$ cat src/rtl/sa_job_scheduler.sv
// Round-robin job scheduler in front of a shared 4x4 systolic array wrapper.
// One requester is granted at a time. Its BEATS operand pairs are buffered,
// then replayed to the array one pair per cycle without stalling. The BEATS
// result bytes are captured and returned to the same requester.
//
// Handshakes: a beat transfers on a rising edge where valid and ready are both
// high. A producer holds its data stable while valid is high and ready is low.
// in_ready only ever asserts the granted bit, and never depends on in_valid.
// res_valid does not wait for res_ready, and res_data holds its value until
// the byte is accepted.
module sa_job_scheduler #(
  parameter int NREQ    = 2,
  parameter int BEATS   = 16,
  parameter int TIMEOUT = 255
) (
  input  logic              clk,
  input  logic              rstn,          // synchronous, active-high
  input  logic [NREQ-1:0]   req,
  output logic [NREQ-1:0]   gnt,
  input  logic [NREQ-1:0]   in_valid,
  input  logic [8*NREQ-1:0] in_a,
  input  logic [8*NREQ-1:0] in_b,
  output logic [NREQ-1:0]   in_ready,
  output logic              res_valid,
  output logic [7:0]        res_data,
  output logic              res_last,
  input  logic              res_ready,
  output logic              sa_en,
  output logic [7:0]        sa_in_A,
  output logic [7:0]        sa_in_B,
  input  logic [7:0]        sa_shift_out,
  input  logic              sa_ack,
  output logic              busy,
  output logic              timeout_err,
  output logic [2:0]        state_dbg
);

  localparam int PW = (NREQ > 1) ? $clog2(NREQ) : 1;
  localparam int AW = $clog2(BEATS);
  localparam int CW = $clog2(BEATS) + 1;
  localparam int TW = $clog2(TIMEOUT + 1);
  localparam logic [CW-1:0] LAST = CW'(BEATS - 1);

  typedef enum logic [2:0] {
    S_IDLE     = 3'd0,
    S_FILL     = 3'd1,
    S_FIRE     = 3'd2,
    S_WAIT_ACK = 3'd3,
    S_COLLECT  = 3'd4,
    S_DRAIN    = 3'd5
  } state_t;

  state_t        state, state_next;
  logic [PW-1:0] ptr;            // last winner; also the granted index during a job
  logic [PW-1:0] win, cand;
  logic          found, any_req;
  logic [CW-1:0] cnt;            // shared beat / byte index for the current phase
  logic [TW-1:0] timer;
  logic          sel_valid;
  logic [7:0]    sel_a, sel_b;
  logic          beat_fire, ack_fire, res_fire, abort, step;

  logic [7:0] op_a    [BEATS];
  logic [7:0] op_b    [BEATS];
  logic [7:0] res_buf [BEATS];

  assign busy      = (state != S_IDLE);
  assign state_dbg = state;

  // Round-robin search: first requesting index above the last winner, wrapping.
  always_comb begin
    any_req = |req;
    found   = 1'b0;
    win     = ptr;
    cand    = '0;
    for (int i = 1; i <= NREQ; i++) begin
      cand = PW'((int'(ptr) + i) % NREQ);
      if (!found && req[cand]) begin
        found = 1'b1;
        win   = cand;
      end
    end
  end

  // Route the granted requester's operand lane to the buffer write port.
  always_comb begin
    sel_valid = 1'b0;
    sel_a     = '0;
    sel_b     = '0;
    for (int i = 0; i < NREQ; i++) begin
      if (PW'(i) == ptr) begin
        sel_valid = in_valid[i];
        sel_a     = in_a[8*i +: 8];
        sel_b     = in_b[8*i +: 8];
      end
    end
  end

  // State register.
  always_ff @(posedge clk) begin
    if (rstn) state <= S_IDLE;
    else      state <= state_next;
  end

  // Next state, handshake strobes and array/result outputs.
  always_comb begin
    state_next = state;
    in_ready   = '0;
    res_valid  = 1'b0;
    res_data   = '0;
    res_last   = 1'b0;
    sa_en      = 1'b0;
    sa_in_A    = '0;
    sa_in_B    = '0;
    beat_fire  = 1'b0;
    ack_fire   = 1'b0;
    res_fire   = 1'b0;
    abort      = 1'b0;
    case (state)
      S_IDLE: begin
        if (any_req) state_next = S_FILL;
      end
      S_FILL: begin
        in_ready = gnt;
        if (sel_valid) begin
          beat_fire = 1'b1;
          if (cnt == LAST) state_next = S_FIRE;
        end
      end
      S_FIRE: begin
        sa_en   = (cnt == '0);
        sa_in_A = op_a[cnt[AW-1:0]];
        sa_in_B = op_b[cnt[AW-1:0]];
        if (cnt == LAST) state_next = S_WAIT_ACK;
      end
      S_WAIT_ACK: begin
        if (sa_ack) begin
          ack_fire   = 1'b1;
          state_next = S_COLLECT;
        end else if (timer == TW'(TIMEOUT - 1)) begin
          abort      = 1'b1;
          state_next = S_IDLE;
        end
      end
      S_COLLECT: begin
        if (sa_ack) begin
          ack_fire = 1'b1;
          if (cnt == LAST) state_next = S_DRAIN;
        end
      end
      S_DRAIN: begin
        res_valid = 1'b1;
        res_data  = res_buf[cnt[AW-1:0]];
        res_last  = (cnt == LAST);
        if (res_ready) begin
          res_fire = 1'b1;
          if (cnt == LAST) state_next = S_IDLE;
        end
      end
      default: state_next = S_IDLE;
    endcase
  end

  // Every phase walks cnt from 0 to BEATS-1 and wraps back to 0 on its last step.
  assign step = beat_fire | (state == S_FIRE) | ack_fire | res_fire;

  // Grant, pointer, counters and the abort pulse.
  always_ff @(posedge clk) begin
    if (rstn) begin
      gnt         <= '0;
      ptr         <= PW'(NREQ - 1);
      cnt         <= '0;
      timer       <= '0;
      timeout_err <= 1'b0;
    end else begin
      timeout_err <= abort;
      if (state == S_IDLE && any_req) begin
        gnt <= NREQ'(1) << win;
        ptr <= win;
        cnt <= '0;
      end else if (step) begin
        cnt <= (cnt == LAST) ? '0 : cnt + CW'(1);
      end
      if (abort || (res_fire && cnt == LAST)) gnt <= '0;
      if (state == S_WAIT_ACK) timer <= timer + TW'(1);
      else                     timer <= '0;
    end
  end

  // Operand and result storage; contents are don't-care outside a job.
  always_ff @(posedge clk) begin
    if (beat_fire) begin
      op_a[cnt[AW-1:0]] <= sel_a;
      op_b[cnt[AW-1:0]] <= sel_b;
    end
    if (ack_fire) res_buf[cnt[AW-1:0]] <= sa_shift_out;
  end

endmodule

$ cat config.mk
export PLATFORM = asap7
export DESIGN_NAME = sa_job_scheduler
export DESIGN_NICKNAME = d
export VERILOG_FILES = /design/src/rtl/sa_job_scheduler.sv
export SDC_FILE = /design/constraint.sdc
export NUM_CORES = 1
export LEC_CHECK = 0
export BUFFER_PORTS_ARGS = -buffer_cell BUFx2_ASAP7_75t_R
export CORE_MARGIN = 2
export CORE_UTILIZATION = 50
export CORNER = TC
export CTS_CLUSTER_DIAMETER = 40
export DETAILED_ROUTE_END_ITERATION = 8
export GPL_TIMING_DRIVEN = 0
export PLACE_DENSITY = 0.79
export SYNTH_ARGS = -nofsm -noshare
export SYNTH_HDL_FRONTEND = slang
export SYNTH_SLANG_ARGS = --single-unit
$ cat constraint.sdc
# times in ps, capacitances in fF
create_clock -name clk -period 320 [get_ports clk]
set_input_delay 80 -clock clk [delete_from_list [all_inputs] [get_ports clk]]
set_output_delay 80 -clock clk [all_outputs]
set_load 3 [all_outputs]
$ cat asap7_excerpts/config.mk
# Some lines of asap7/config.mk
# The design's config.mk overrides what is set with ?=.
export DONT_USE_CELLS          = *x1p*_ASAP7* *xp*_ASAP7*
export DONT_USE_CELLS          += SDF* ICG*
export PLACE_DENSITY ?= 0.60
export MIN_ROUTING_LAYER       ?= M2
export MIN_CLK_ROUTING_LAYER   ?= M4
export MAX_ROUTING_LAYER       ?= M7
$ cat asap7_excerpts/tech.lef
# Some lines of asap7/lef/asap7_tech_1x_201209.lef
LAYER M2
  TYPE ROUTING ;
  DIRECTION HORIZONTAL ;
  WIDTH 0.018 ;
  PITCH 0.045 0.036 ;
END M2
LAYER M3
  TYPE ROUTING ;
  DIRECTION VERTICAL ;
  PITCH 0.036 ;
  WIDTH 0.018 ;
END M3
LAYER M4
  TYPE ROUTING ;
  DIRECTION HORIZONTAL ;
  PITCH 0.048 ;
  WIDTH 0.024 ;
END M4
LAYER M5
  TYPE ROUTING ;
  DIRECTION VERTICAL ;
  PITCH 0.048 ;
  WIDTH 0.024 ;
END M5
LAYER M6
  TYPE ROUTING ;
  DIRECTION HORIZONTAL ;
  PITCH 0.064 ;
  WIDTH 0.032 ;
END M6
LAYER M7
  TYPE ROUTING ;
  DIRECTION VERTICAL ;
  PITCH 0.064 ;
  WIDTH 0.032 ;
  TYPE ROUTING ;
  DIRECTION VERTICAL ;
END M7
# Some lines of asap7/lef/asap7sc7p5t_28_R_1x_220121a.lef
SITE asap7sc7p5t
  CLASS CORE ;
  SIZE 0.054 BY 0.270 ;
END asap7sc7p5t
$ cat asap7_excerpts/setRC.tcl
# Some lines of asap7/setRC.tcl
# Resistance in kohm and capacitance in fF, per um of wire. Final timing uses extracted values instead.
set_layer_rc -layer M2 -resistance 4.62311E-02 -capacitance 1.84542E-01
set_layer_rc -layer M3 -resistance 3.63251E-02 -capacitance 1.53955E-01
set_layer_rc -layer M4 -resistance 2.03083E-02 -capacitance 1.89434E-01
set_layer_rc -layer M5 -resistance 1.93005E-02 -capacitance 1.71593E-01
set_layer_rc -layer M6 -resistance 1.18619E-02 -capacitance 1.76146E-01
set_layer_rc -layer M7 -resistance 1.25311E-02 -capacitance 1.47030E-01
set_wire_rc -signal -resistance 3.23151E-02 -capacitance 1.73323E-01
set_wire_rc -clock -resistance 5.13971E-02 -capacitance 1.44549E-01
$ cat asap7_excerpts/cells.lib
/* Excerpt of the cell library that the flow read, with its values unchanged. Cells: for some kinds
   of gate, the type with the most total area after synthesis (run 1). Some cells of the worst setup
   path after synthesis (run 1) are included. Delay tables are given for some arcs of that path. The
   other tables are samples, cut to their first index points. All files have the units and
   conditions of the first. Everything else is left out. */
/* asap7/lib/NLDM/asap7sc7p5t_AO_RVT_TT_nldm_211120.lib.gz */
library (asap7sc7p5t_AO_RVT_TT_nldm_211120) {
  delay_model : table_lookup;
  capacitive_load_unit (1,ff);
  leakage_power_unit : "1pW";
  time_unit : "1ps";
  voltage_unit : "1V";
  nom_temperature : 25;
  nom_voltage : 0.7;
  operating_conditions (PVT_0P7V_25C) {
    process : 1;
    temperature : 25;
    voltage : 0.7;
  }
  cell (AO21x1_ASAP7_75t_R) {
    area : 0.08748;
    leakage_power () {
      value : 121.333;
    }
    pin (Y) {
      direction : output;
      function : "(A1 * A2) + (B)";
    }
    pin (A1) {
      direction : input;
      capacitance : 0.556025;
    }
    pin (A2) {
      direction : input;
      capacitance : 0.57002;
    }
    pin (B) {
      direction : input;
      capacitance : 0.570737;
    }
  }
}
/* asap7/lib/NLDM/asap7sc7p5t_INVBUF_RVT_TT_nldm_220122.lib.gz */
library (asap7sc7p5t_INVBUF_RVT_TT_nldm_211120) {
  lu_table_template (delay_template_7x7_x1) {
    variable_1 : input_net_transition;
    variable_2 : total_output_net_capacitance;
  }
  cell (BUFx2_ASAP7_75t_R) {
    area : 0.0729;
    pin (Y) {
      direction : output;
      function : "A";
      timing () {
        related_pin : "A";
        timing_sense : positive_unate;
        timing_type : combinational;
        cell_rise (delay_template_7x7_x1) {
          index_1 ("5, 10, 20, 40, 80, 160, 320");
          index_2 ("1.44, 2.88, 5.76, 11.52, 23.04, 46.08, 92.16");
          values ( \
            "17.1391, 20.4947, 26.5415, 38.1179, 60.9729, 106.576, 197.685", \
            "18.9382, 22.2233, 28.3809, 39.8884, 62.7182, 108.327, 199.436", \
            "22.2077, 25.515, 31.5351, 43.0399, 65.9169, 111.526, 202.637", \
            "27.6291, 31.04, 37.1229, 48.6769, 71.4952, 117.088, 208.215", \
            "34.9755, 38.488, 44.615, 56.2311, 79.1033, 124.755, 215.846", \
            "44.65, 48.4698, 54.6971, 66.3408, 89.2373, 135.164, 226.117", \
            "56.8816, 61.3067, 67.9985, 79.7046, 102.412, 148.057, 239.265" \
          );
        }
      }
    }
    pin (A) {
      direction : input;
      capacitance : 0.534279;
    }
  }
}
/* asap7/lib/NLDM/asap7sc7p5t_OA_RVT_TT_nldm_211120.lib.gz */
library (asap7sc7p5t_OA_RVT_TT_nldm_211120) {
  cell (OA21x2_ASAP7_75t_R) {
    area : 0.10206;
    leakage_power () {
      value : 177.822;
    }
    pin (Y) {
      direction : output;
      function : "(A1 * B) + (A2 * B)";
    }
    pin (A1) {
      direction : input;
      capacitance : 0.554684;
    }
    pin (A2) {
      direction : input;
      capacitance : 0.584891;
    }
    pin (B) {
      direction : input;
      capacitance : 0.572654;
    }
  }
}
/* asap7/lib/NLDM/asap7sc7p5t_SEQ_RVT_TT_nldm_220123.lib */
library (asap7sc7p5t_SEQ_RVT_TT_nldm_220123) {
  power_lut_template (passive_power_template_7x1) {
    variable_1 : input_transition_time;
  }
  cell (DFFHQNx1_ASAP7_75t_R) {
    area : 0.2916;
    leakage_power () {
      value : 229.737;
    }
    pin (QN) {
      direction : output;
      function : "IQN";
    }
    pin (CLK) {
      direction : input;
      capacitance : 0.474736;
      internal_power () {
        when : "(!D * !QN)";
        fall_power (passive_power_template_7x1) {
          index_1 ("5, 10, 20");
          values ( \
            "0.573837, 0.570405, 0.564506" \
          );
        }
      }
    }
    pin (D) {
      direction : input;
      capacitance : 0.558822;
    }
    ff (IQN,IQNN) {
      clocked_on : "CLK";
      next_state : "!D";
    }
  }
}
/* asap7/lib/NLDM/asap7sc7p5t_SIMPLE_RVT_TT_nldm_211120.lib.gz */
library (asap7sc7p5t_SIMPLE_RVT_TT_nldm_211120) {
  lu_table_template (delay_template_7x7_x1) {
    variable_1 : input_net_transition;
    variable_2 : total_output_net_capacitance;
  }
  power_lut_template (power_template_7x7_x1) {
    variable_1 : input_transition_time;
    variable_2 : total_output_net_capacitance;
  }
  cell (AND3x1_ASAP7_75t_R) {
    area : 0.08748;
    pin (Y) {
      direction : output;
      function : "(A * B * C)";
      timing () {
        related_pin : "C";
        timing_sense : positive_unate;
        timing_type : combinational;
        cell_fall (delay_template_7x7_x1) {
          index_1 ("5, 10, 20, 40, 80, 160, 320");
          index_2 ("0.72, 1.44, 2.88, 5.76, 11.52, 23.04, 46.08");
          values ( \
            "15.2217, 17.9227, 22.8361, 32.3047, 51.0386, 88.4037, 163.031", \
            "17.0598, 19.7513, 24.6789, 34.1354, 52.8242, 90.1979, 164.866", \
            "20.4921, 23.1757, 28.1149, 37.596, 56.3429, 93.7186, 168.351", \
            "25.9776, 28.7748, 33.8401, 43.3522, 62.1222, 99.5001, 174.129", \
            "33.5416, 36.483, 41.5734, 51.1135, 69.9449, 107.366, 182.001", \
            "43.6568, 46.8735, 52.1871, 61.8455, 80.6515, 118.115, 192.813", \
            "57.1916, 60.8755, 66.6782, 76.5294, 95.3139, 132.64, 207.373" \
          );
        }
      }
    }
    pin (A) {
      direction : input;
      capacitance : 0.589755;
    }
    pin (B) {
      direction : input;
      capacitance : 0.553015;
    }
    pin (C) {
      direction : input;
      capacitance : 0.55229;
    }
  }
  cell (NAND2x1_ASAP7_75t_R) {
    area : 0.08748;
    leakage_power () {
      value : 91.2355;
    }
    pin (Y) {
      direction : output;
      function : "(!A) + (!B)";
      internal_power () {
        related_pin : "B";
        rise_power (power_template_7x7_x1) {
          index_1 ("5, 10");
          index_2 ("0.72, 1.44, 2.88");
          values ( \
            "0.193895, 0.201608, 0.207855", \
            "0.186267, 0.19231, 0.1993" \
          );
        }
      }
    }
    pin (A) {
      direction : input;
      capacitance : 0.990183;
    }
    pin (B) {
      direction : input;
      capacitance : 0.990331;
    }
  }
  cell (NOR2x1_ASAP7_75t_R) {
    area : 0.08748;
    leakage_power () {
      value : 82.0628;
    }
    pin (Y) {
      direction : output;
      function : "(!A * !B)";
    }
    pin (A) {
      direction : input;
      capacitance : 1.00136;
    }
    pin (B) {
      direction : input;
      capacitance : 1.01718;
    }
  }
}
The excerpt's cells in the synthesized netlist (run 1).
Cells by type: DFFHQNx1 (count 408, total area 118.973 um^2); NAND2x1 (count 407, total area 35.604 um^2); OA21x2 (count 326, total area 33.272 um^2); AO21x1 (count 195, total area 17.059 um^2); NOR2x1 (count 120, total area 10.498 um^2); BUFx2 (count 138, total area 10.060 um^2); AND3x1 (count 45, total area 3.937 um^2); types not in the excerpt (28) (count 613, total area 57.022 um^2); total (count 2252, total area 286.424 um^2).

Cell delays on the worst setup path before layout (run 1). Ideal clock, no wire load.

Kind: register -> output. Launch clock arrival: 0.0 ps.

Arcs: DFFHQNx1 (timing arc CLK -> QN, transitions rise -> rise, input slew 0.0 ps, output load 0.53 fF, cell delay 43.9 ps, arrival at the output 43.9 ps); BUFx2 (timing arc A -> Y, transitions rise -> rise, input slew 16.1 ps, output load 3.83 fF, cell delay 26.2 ps, arrival at the output 70.1 ps); BUFx2 (timing arc A -> Y, transitions rise -> rise, input slew 20.8 ps, output load 5.34 fF, cell delay 30.9 ps, arrival at the output 101.0 ps); BUFx2 (timing arc A -> Y, transitions rise -> rise, input slew 27.2 ps, output load 9.89 fF, cell delay 41.8 ps, arrival at the output 142.8 ps); NAND2x1 (timing arc B -> Y, transitions rise -> fall, input slew 46.8 ps, output load 0.40 fF, cell delay 11.5 ps, arrival at the output 154.4 ps); OA211x2 (timing arc C -> Y, transitions fall -> fall, input slew 13.6 ps, output load 0.55 fF, cell delay 37.4 ps, arrival at the output 191.7 ps); OR3x1 (timing arc C -> Y, transitions fall -> fall, input slew 12.5 ps, output load 0.54 fF, cell delay 28.7 ps, arrival at the output 220.4 ps); AND3x1 (timing arc C -> Y, transitions fall -> fall, input slew 10.9 ps, output load 0.58 fF, cell delay 16.9 ps, arrival at the output 237.3 ps); OA21x2 (timing arc A2 -> Y, transitions fall -> fall, input slew 7.8 ps, output load 3.00 fF, cell delay 28.2 ps, arrival at the output 265.5 ps).

Arrival: 265.5 ps. Required time: 240.0 ps. Slack: -25.5 ps.

==> flow_metrics.py, run 1 <==
metrics = {
    "status": {
        "outcome": "finished, violations left",
        "violations": "setup timing",
    },
    "floorplan": {
        "dieHeight_microns": 27.9,
        "die_x_microns": 27.9,
        "core_area_sq_um": 567,
        "dieArea_sq_um": 780,
        "initial_utilization": 0.505,
        "num_rows": 88,
        "io_pins": 84,
    },
    "sta": {
        "rsz0062_at_grt": "true",
        "slew_headroom": 0.723,
        "fin_ws_ps": -157,
        "worst_slew_pin_slew_ps": 88.5,
        "finalCritPeriodShare": 1.49,
        "fin_setup_tns_ps": -12330,
        "hold_viol": 0,
        "fin_crit_ps": 477,
        "finalClockSkew_ps": 9.31,
        "drv_slew": 0,
        "timing.fmax_mhz": 2100,
        "holdWs_ps": 4.76,
        "setup_violations": 401,
    },
    "grt": {
        "grt_pass1_wl_microns": 10900,
        "first_global_vias": 18500,
        "overflow": 0,
        "grt_max_degree": 25,
        "grt_use_total": 0.110,
    },
    "cells_and_area": {
        "fin_cells": 2705,
        "final_cell_mix": "DFFHQNx1, OA21x2, NAND2x1",
        "drive_above_1_share": 0.520,
        "nNetsFinal": 2560,
        "n_antenna_cell": 0,
        "areaGrowthSynthToFinish_pct": 21.7,
        "final_area_sq_um": 349,
        "n_fill_cell": 2485,
        "layout_commonest_cell": "DFFHQNx1",
    },
    "synth": {
        "postSynthAreaPerCell_sq_um": 0.127,
        "synth_area_sq_um": 286,
        "synthTopCellsByArea": "DFFHQNx1, NAND2x1, OA21x2",
        "netlist.area_leader.share": 0.415,
        "yosys.area.top_type": "DFFHQNx1",
        "yosys_register_bits": 408,
        "synth_cell_types": 35,
        "ys_seq_area_frac": 0.415,
        "ys_warn_count": 1,
        "synthCells": 2252,
        "syn_nets": 2300,
    },
    "power_and_ir_drop": {
        "p_leak_nw": 437,
        "peakVddDrop_v": 0.00499,
        "power.total_mw": 4.16,
        "powerDensity_nw_per_um2": 11900,
    },
    "worst_setup_path": {
        "crit_fanout": 10,
        "end_kind": "output pin",
        "critPathLaunchType": "flip-flop",
        "arrival_ps": 397,
        "required_ps": 240,
        "path_class": "reg2out",
    },
    "placed_design": {
        "dpl_cell_area_sq_um": 299,
        "gp_congestion": 0.622,
        "dpl.cell_count": 2510,
        "portBuffers": 82,
        "hpwl_microns": 5460,
    },
    "clock_tree": {
        "cts-hold-fix-buffers": 0,
        "cts_htree_levels": 1,
        "numCtsBuffers": 23,
        "clockBufferDepth": 3,
        "clkSinkCount": 408,
        "clkSlewWorstSetupHoldPaths_ps": 17,
        "cts_tree": "built",
        "clock-root-buffer": "BUFx8",
        "clk_latency_ps": 96,
    },
    "drt": {
        "drc": 0,
        "wl_m3_microns": 3980,
        "vias": 21700,
        "drt_pass1_iterations": 4,
        "wl_microns": 7920,
        "ant_nets": 0,
        "wl_m4_microns": 1150,
        "m2Wirelength_microns": 2590,
        "vias_per_cell": 8.01,
        "wl_per_cell_microns": 2.93,
        "drt_iter0_markers": 479,
    },
    "worst_hold_path": {
        "hold_path.class": "in2reg",
    },
    "job": {
        "drv_cap": 0,
    },
}
critical path, stage by stage (launching register included):
cell	delay [ps]
DFFHQNx1	56
BUFx6f	29
BUFx6f	30
BUFx6f	26
NAND2x1	14
OA211x2	40
OA211x2	35
OA21x2	29
BUFx2	25
final cells by class:
| cell class | count | area [sq um] | share of cell area |
|---|---|---|---|
| multi-input combinational | 1511 | 157 | 0.452 |
| sequential | 408 | 119 | 0.341 |
| timing repair buffer | 238 | 26.4 | 0.0757 |
| buffer | 191 | 24.3 | 0.0699 |
| clock buffer | 33 | 8.70 | 0.0250 |
| inverter | 139 | 6.37 | 0.0183 |
| tap | 176 | 5.13 | 0.0147 |
| clock inverter | 9 | 1.12 | 0.00322 |
cells by family after synthesis:
kind of cell / count (synthesis) / synth area share
buf+inv: 334 / 0.0810
flops: 408 / 0.415
compound gates: 741 / 0.265
simple gates: 765 / 0.236
xor+xnor: 4 / 0.00224
flip-flops by register name, indices dropped and copies added, names as in the netlist, named ones only:
signal       flops
timeout_err      1
state_dbg        3
res_buf        128
ptr              1
gnt              2
op_a           128
cnt              5
op_b           128
timer            8
final timing paths:
path,startpoint,endpoint,slack (ps),cells past startpoint
max reg2reg,state_dbg[0]$_SDFFE_PP0P_,res_buf[6][6]$_DFFE_PP_,-40,14
max,flip-flop,sa_in_B[7],-157,8
min,rstn,state_dbg[1]$_SDFFE_PP0P_,5,2
min reg2reg,op_b[3][0]$_DFFE_PP_,op_b[3][0]$_DFFE_PP_,65,2
cell usage after synthesis:
cell type / number
AND4x1: 6
BUFx12f: 6
AO21x1: 195
AND3x2: 1
OA21x2: 326
BUFx4f: 2
NOR2x1: 120
AND2x2: 103
INVx1: 135
NAND3x2: 1
NAND2x1: 407
OAI21x1: 52
OR2x2: 6
BUFx3: 36
NAND2x2: 2
AO221x1: 1
OR3x1: 66
BUFx2: 138
AO32x1: 2
DFFHQNx1: 408
XOR2x2: 2
BUFx6f: 13
AOI21x1: 5
INVx6: 1
OR4x1: 6
OA211x2: 148
XNOR2x2: 2
INVx3: 1
OA22x2: 1
AND3x1: 45
INVx5: 2
AOI221x1: 1
AND3x4: 1
NOR2x2: 1
AO21x2: 10
routing by layer:
| layer | part of all wire | GRT usage | vias to the layer above |
|---|---|---|---|
| M2 | 0.33 | 0.249 | 11900 |
| M4 | 0.15 | 0.0387 | 150 |
| M5 | 0.024 | 0.0179 | 3 |
| M6 | 0.00076 | 0.0000776 | 3 |
| M3 | 0.50 | 0.226 | 1634 |
| M1 | - | - | 7994 |
| M7 | 0.00013 | 0.000213 | - |
repair_timing:
action	in CTS	in global routing
cloned	12	38
setup endpoints to repair	234	309
pin swaps	23	49
gates resized for setup	202	412
setup buffers	25	82
through the flow:
| stage | setup WS [ps] | utilization |
|---|---|---|
| floorplan | -0.162 | - |
| global placement | -72.8 | 0.527 |
| detailed placement | -72.7 | 0.527 |
| CTS | -152 | 0.563 |
| global route | -161 | 0.615 |
| finish | -157 | 0.615 |
report_power, final:
group / internal (mW) / switching, mW
registers: 1.67 / 0.0809
clock network: 0.585 / 0.557
logic: 0.624 / 0.645
total: 2.88 / 1.28
Note: power is estimated with default switching activity, not from simulation.
==> run 2, diff against run 1 <==
ABC_AREA = 1   (was unset)
MAX_ROUTING_LAYER = M5   (was unset)
==> flow_metrics.py, run 2 <==
metrics = {
    "power_and_ir_drop": {
        "netSwitchingPower_mw": 1.49,
        "clock_power_share": 0.263,
        "pwr-share-comb": 0.340,
        "peakVddDrop_v": 0.00537,
        "powerDensity_nw_per_um2": 12800,
        "swShare": 0.336,
        "power_frac_seq": 0.397,
        "power.total_mw": 4.45,
        "p_leak_nw": 427,
        "p_int_mw": 2.95,
    },
    "status": {
        "violations": "setup timing",
        "outcome": "finished, violations left",
    },
    "job": {
        "drv_cap": 0,
    },
    "synth": {
        "async_reset_ff_frac": 0,
        "ys_warn_count": 1,
        "synthTopCellsByArea": "DFFHQNx1, AO21x1, OA21x2",
        "postSynthAreaPerCell_sq_um": 0.129,
        "synth_ff_type": "DFFHQNx1",
        "synth_commonest_cells": "AO21x1, DFFHQNx1, NAND2x1, OA21x2, BUFx2",
        "netlist.area_leader.share": 0.417,
        "synth_area_sq_um": 285,
        "synthCells": 2217,
        "ys_seq_area_frac": 0.417,
        "yosys_register_bits": 408,
        "synth_cell_types": 31,
        "yosys.cell_count.top_type": "AO21x1",
        "yosys.area.top_type": "DFFHQNx1",
        "syn_nets": 2265,
    },
    "drt": {
        "wl_per_cell_microns": 3.03,
        "drt_iter0_markers": 411,
        "ant_nets": 0,
        "drt_pass1_iterations": 4,
        "vias": 22000,
        "vias_per_cell": 8.16,
        "drc": 0,
        "wl_microns": 8180,
    },
    "sta": {
        "worst_slew_pin_slew_ps": 118,
        "finalClockSkew_ps": 9.56,
        "finalCritPeriodShare": 1.43,
        "fin_ws_ps": -137,
        "setup_violations": 425,
        "rsz0062_at_grt": "true",
        "timing.fmax_mhz": 2190,
        "drv_slew": 0,
        "slew_headroom": 0.631,
        "hold_viol": 0,
        "fin_crit_ps": 457,
    },
    "worst_setup_path": {
        "r2r_slack_ps": -51,
        "crit_path_cell_trace": "BUFx6f, INVx6, BUFx12f, BUFx12f, AO21x1, AO21x1, AOI21x1, OAI21x1, AOI21x1, BUFx3",
        "timing.rr.start": "state_dbg[1]$_SDFFE_PP0P_",
        "crit_fanout": 10,
        "cp.depth": 10,
        "end_kind": "output pin",
        "cpPeakStageDelay_ps": 58,
        "arrival_ps": 377,
        "critPathLaunchType": "flip-flop",
        "path_delay_family": "buffers and inverters",
        "critPathBufInv": 5,
        "worstSetupEndpoint": "sa_in_B[6]",
        "cp_slowest_cell": "DFFHQNx1",
        "reg2reg_depth": 13,
        "r2r-end": "op_b[13][2]$_DFFE_PP_",
        "path_class": "reg2out",
        "required_ps": 240,
    },
    "placed_design": {
        "gp_congestion": 0.696,
        "place_ws_ps": -67.8,
        "hpwl_microns": 5650,
        "portBuffers": 82,
        "dpl_cell_area_sq_um": 297,
    },
    "grt": {
        "grt_pass1_wl_microns": 10900,
        "grt_max_degree": 26,
        "overflow": 0,
        "first_global_vias": 18300,
        "grt_use_total": 0.147,
    },
    "cells_and_area": {
        "seqCellArea_sq_um": 119,
        "drive_above_1_share": 0.411,
        "nNetsFinal": 2555,
        "areaGrowthSynthToFinish_pct": 21.4,
        "final_area_sq_um": 346,
        "multi_input_area_sq_um": 158,
        "final_cell_mix": "AO21x1, DFFHQNx1, OA21x2",
        "layout_commonest_cell": "AO21x1",
        "n_fill_cell": 2411,
        "n_antenna_cell": 0,
    },
    "floorplan": {
        "io_pins": 84,
        "initial_utilization": 0.510,
        "num_rows": 87,
        "die_x_microns": 27.9,
        "dieArea_sq_um": 778,
        "dieHeight_microns": 27.9,
        "core_area_sq_um": 559,
    },
    "worst_hold_path": {
        "hold_path.class": "in2reg",
    },
    "clock_tree": {
        "clock-root-buffer": "BUFx8",
        "cts_tree": "built",
        "clkSlewWorstSetupHoldPaths_ps": 19,
        "clk_latency_ps": 98,
        "clockBufferDepth": 3,
        "numCtsBuffers": 22,
        "clkSinkCount": 408,
        "cts_htree_levels": 1,
    },
}
run 2: power groups by stage:
stage          sequential [mW]  clock (mW)  combinational [mW]
6_report                  1.77        1.17                1.51
5_1_grt                   1.77        1.20                1.55
4_1_cts                   1.76        1.16                1.34
3_5_place_dp              1.81           0                1.18
3_3_place_gp              1.81           0                1.17
2_1_floorplan             1.80           0               0.948
run 2: worst min-delay path by stage:
stage / endpoint / cells past startpoint / start
final: state_dbg[1]$_SDFFE_PP0P_ / 3 / rstn
after global routing: state_dbg[1]$_SDFFE_PP0P_ / 3 / rstn
after CTS: state_dbg[1]$_SDFFE_PP0P_ / 3 / rstn
after detailed placement: cnt[4]$_SDFFE_PP0P_ / 1 / cnt[4]$_SDFFE_PP0P_
after global placement: cnt[4]$_SDFFE_PP0P_ / 1 / cnt[4]$_SDFFE_PP0P_
after floorplan: cnt[4]$_SDFFE_PP0P_ / 1 / cnt[4]$_SDFFE_PP0P_
run 2: final cells by class:
class | count | share of cell area
Buffer | 170 | 0.0632
Clock buffer | 32 | 0.0260
Clock inverter | 8 | 0.00286
Inverter | 76 | 0.0109
Multi-Input combinational cell | 1564 | 0.456
Sequential cell | 408 | 0.344
Tap cell | 174 | 0.0146
Timing Repair Buffer | 265 | 0.0832
run 2: metrics by stage:
stage               TNS [ps]  hold slack (ps)   util  std cells
global placement       -2803             57.8  0.530       2473
finish                -15626             12.9  0.619       2697
global route          -17171             9.92  0.619       2697
detailed placement     -3048             58.1  0.530       2473
CTS                    -3181             11.8  0.570       2563
floorplan                  0             55.8      -       2217
run 2: cells by family (layout without fill, tap and decap cells):
kind of cell | count (synthesis) | in the layout | share of synthesized area
compound gates | 942 | 942 | 0.322
simple gates | 611 | 620 | 0.198
flops | 408 | 408 | 0.417
buf+inv | 254 | 551 | 0.0620
xor+xnor | 2 | 2 | 0.00112
run 2: worst reg2reg max path, stage delays in order (launching register included):
cell      delay, ps
DFFHQNx2         70
BUFx6f           27
BUFx6f           18
BUFx6f           16
BUFx6f           17
NAND3x2          19
BUFx6f           23
NOR2x2           21
BUFx6f           35
BUFx6f           20
NAND2x2          29
BUFx6f           35
NAND2x1          14
OA21x2           18
run 2: routing by layer:
| layer | part of all wire | GRT usage | vias to the layer above | wire [microns] |
|---|---|---|---|---|
| M7 | 0 | - | - | 0 |
| M6 | 0 | - | 0 | 0 |
| M5 | 0.023 | 0.0161 | 0 | 192 |
| M4 | 0.15 | 0.0421 | 178 | 1200 |
| M3 | 0.50 | 0.229 | 1821 | 4070 |
| M2 | 0.33 | 0.262 | 12000 | 2720 |
| M1 | - | - | 7980 | - |
run 2: what timing repair did:
item / 4_1_cts / 5_1_grt
pin swaps: 34 / 61
gates resized for setup: 266 / 362
cloned: 12 / 51
hold buffers: 1 / 0
setup buffers: 45 / 85
endpoints found under the setup margin: 206 / 414
endpoints found under the hold margin: 3 / 0
==> run 3, diff against run 2 <==
GPL_TIMING_DRIVEN = unset   (was 0)
TNS_END_PERCENT = 1   (was unset)
==> flow_metrics.py, run 3 (same netlist as run 2, synthesis figures left out) <==
metrics = {
    "status": {
        "outcome": "finished, violations left",
        "violations": "setup timing",
    },
    "floorplan": {
        "die_x_microns": 27.9,
        "io_pins": 84,
        "dieArea_sq_um": 778,
        "dieHeight_microns": 27.9,
        "initial_utilization": 0.510,
        "core_area_sq_um": 559,
        "num_rows": 87,
    },
    "cells_and_area": {
        "post-route-util": 0.549,
        "areaGrowthSynthToFinish_pct": 7.59,
        "seqCellArea_sq_um": 119,
        "drive_above_1_share": 0.295,
        "final_cell_mix": "AO21x1, DFFHQNx1, NAND2x1",
        "n_antenna_cell": 0,
        "layout_commonest_cell": "AO21x1",
        "nNetsFinal": 2305,
        "multi_input_area_sq_um": 149,
        "n_fill_cell": 2691,
    },
    "sta": {
        "fin_crit_ps": 458,
        "finalClockSkew_ps": 8.08,
        "fin_ws_ps": -138,
        "drv_slew": 0,
        "worst_slew_pin_slew_ps": 133,
        "setup_violations": 30,
        "fin_setup_tns_ps": -3414,
        "slew_headroom": 0.584,
        "finalCritPeriodShare": 1.43,
        "rsz0062_at_grt": "true",
        "timing.fmax_mhz": 2180,
        "hold_viol": 0,
    },
    "power_and_ir_drop": {
        "clock_power_share": 0.267,
        "netSwitchingPower_mw": 1.30,
        "swShare": 0.321,
        "p_int_mw": 2.74,
        "peakVddDrop_v": 0.00625,
        "p_leak_nw": 337,
        "power_frac_seq": 0.434,
        "power.total_mw": 4.05,
        "powerDensity_nw_per_um2": 13200,
        "pwr-share-comb": 0.300,
    },
    "clock_tree": {
        "clk_latency_ps": 95,
        "clock-root-buffer": "BUFx8",
        "clkSinkCount": 408,
        "clkSlewWorstSetupHoldPaths_ps": 17,
        "cts_htree_levels": 1,
        "cts_tree": "built",
        "numCtsBuffers": 22,
        "clockBufferDepth": 3,
    },
    "worst_setup_path": {
        "crit_fanout": 52,
        "cpPeakStageDelay_ps": 78,
        "worstSetupEndpoint": "res_data[3]",
        "r2r-end": "res_buf[13][7]$_DFFE_PP_",
        "crit_path_cell_trace": "BUFx3, BUFx12f, AO21x1, OA21x2, AOI21x1, OAI21x1, AOI21x1, BUFx2",
        "arrival_ps": 378,
        "critPathBufInv": 3,
        "critPathLaunchType": "flip-flop",
        "cp.depth": 8,
        "path_class": "reg2out",
        "path_delay_family": "compound AO/OA/AOI/OAI gates",
        "reg2reg_depth": 7,
        "cpMostUsedCell": "AOI21x1",
        "end_kind": "output pin",
        "timing.rr.start": "state_dbg[0]$_SDFFE_PP0P_",
        "required_ps": 240,
        "r2r_slack_ps": 9,
        "cp_slowest_cell": "DFFHQNx3",
    },
    "grt": {
        "grt_max_degree": 53,
        "first_global_vias": 17600,
        "grt_pass1_wl_microns": 9300,
        "grt_use_total": 0.119,
        "overflow": 0,
    },
    "placed_design": {
        "hpwl_microns": 4090,
        "portBuffers": 83,
        "place_ws_ps": -35.6,
        "gp_congestion": 0.648,
    },
    "drt": {
        "wl_per_cell_microns": 2.47,
        "ant_nets": 0,
        "vias_per_cell": 7.89,
        "wl_microns": 6030,
        "vias": 19300,
        "drt_pass1_iterations": 4,
        "drt_iter0_markers": 378,
        "drc": 0,
    },
    "job": {
        "drv_cap": 0,
    },
    "worst_hold_path": {
        "hold_path.class": "in2reg",
    },
}
[run 3: cell count changes in the layout (fill, tap and decap cells not counted), moves of 40 or more]
| cell | previous run | this run |
|---|---|---|
| BUFx6f | 142 | 56 |
| NOR2x1 | 78 | 137 |
| NAND2x1 | 292 | 343 |
| BUFx3 | 128 | 57 |
| BUFx2 | 114 | 74 |
| NOR2x2 | 66 | 6 |
| NAND2x2 | 86 | 27 |
[run 3: how the worst min path moves through the flow]
stage | slack [ps] | cells after the start | end | start
floorplan | 56 | 1 | cnt[4]$_SDFFE_PP0P_ | cnt[4]$_SDFFE_PP0P_
global placement | 58 | 1 | cnt[4]$_SDFFE_PP0P_ | cnt[4]$_SDFFE_PP0P_
detailed placement | 58 | 1 | cnt[4]$_SDFFE_PP0P_ | cnt[4]$_SDFFE_PP0P_
CTS | 14 | 3 | state_dbg[1]$_SDFFE_PP0P_ | rstn
global route | 14 | 3 | state_dbg[1]$_SDFFE_PP0P_ | rstn
finish | 17 | 3 | state_dbg[1]$_SDFFE_PP0P_ | rstn
[run 3: final cells by class]
| cell class | instances | share of cell area |
|---|---|---|
| multi-input cells | 1555 | 0.486 |
| flip-flops and latches | 408 | 0.388 |
| repair buffers | 193 | 0.0670 |
| clock buffers | 33 | 0.0270 |
| well taps | 174 | 0.0165 |
| inverters | 76 | 0.0119 |
| clock inverters | 7 | 0.00347 |
| repair inverters | 1 | 0.000285 |
[run 3: per-stage QoR]
step,hold slack [ps],instances,cell area (sq um)
after floorplan,55.8,2217,286
after global placement,58.4,2400,295
after detailed placement,57.9,2400,295
after CTS,14.2,2442,306
after global routing,13.6,2447,307
final,16.5,2447,307
[run 3: worst min-delay path, cell delays in order]
cell and delay (ps):
BUFx2 13, BUFx2 23, AOI21x1 11
[run 3: metal layers]
layer | part of all wire | global-route usage | vias up | routed length [microns]
M6 | 0 | - | 0 | 0
M3 | 0.48 | 0.187 | 1082 | 2900
M5 | 0.020 | 0.0140 | 0 | 123
M1 | - | - | 7474 | -
M2 | 0.39 | 0.220 | 10600 | 2350
M4 | 0.11 | 0.0199 | 107 | 665
M7 | 0 | - | - | 0
[run 3: timing repair]
action | in CTS | in global routing
setup buffers | 1 | 3
gates cloned | 0 | 2
setup endpoints to repair | 31 | 86
hold buffers | 1 | 0
gates resized for setup | 25 | 26
hold endpoints to repair | 3 | 0
pin swaps | 4 | 6
[run 3: power groups by stage]
stage	Clock [mW]	Sequential (mW)	Combinational, mW
finish	1.08	1.75	1.21
global route	1.12	1.76	1.26
CTS	1.08	1.76	1.17
detailed placement	0	1.81	1.15
global placement	0	1.81	1.14
floorplan	0	1.80	0.948
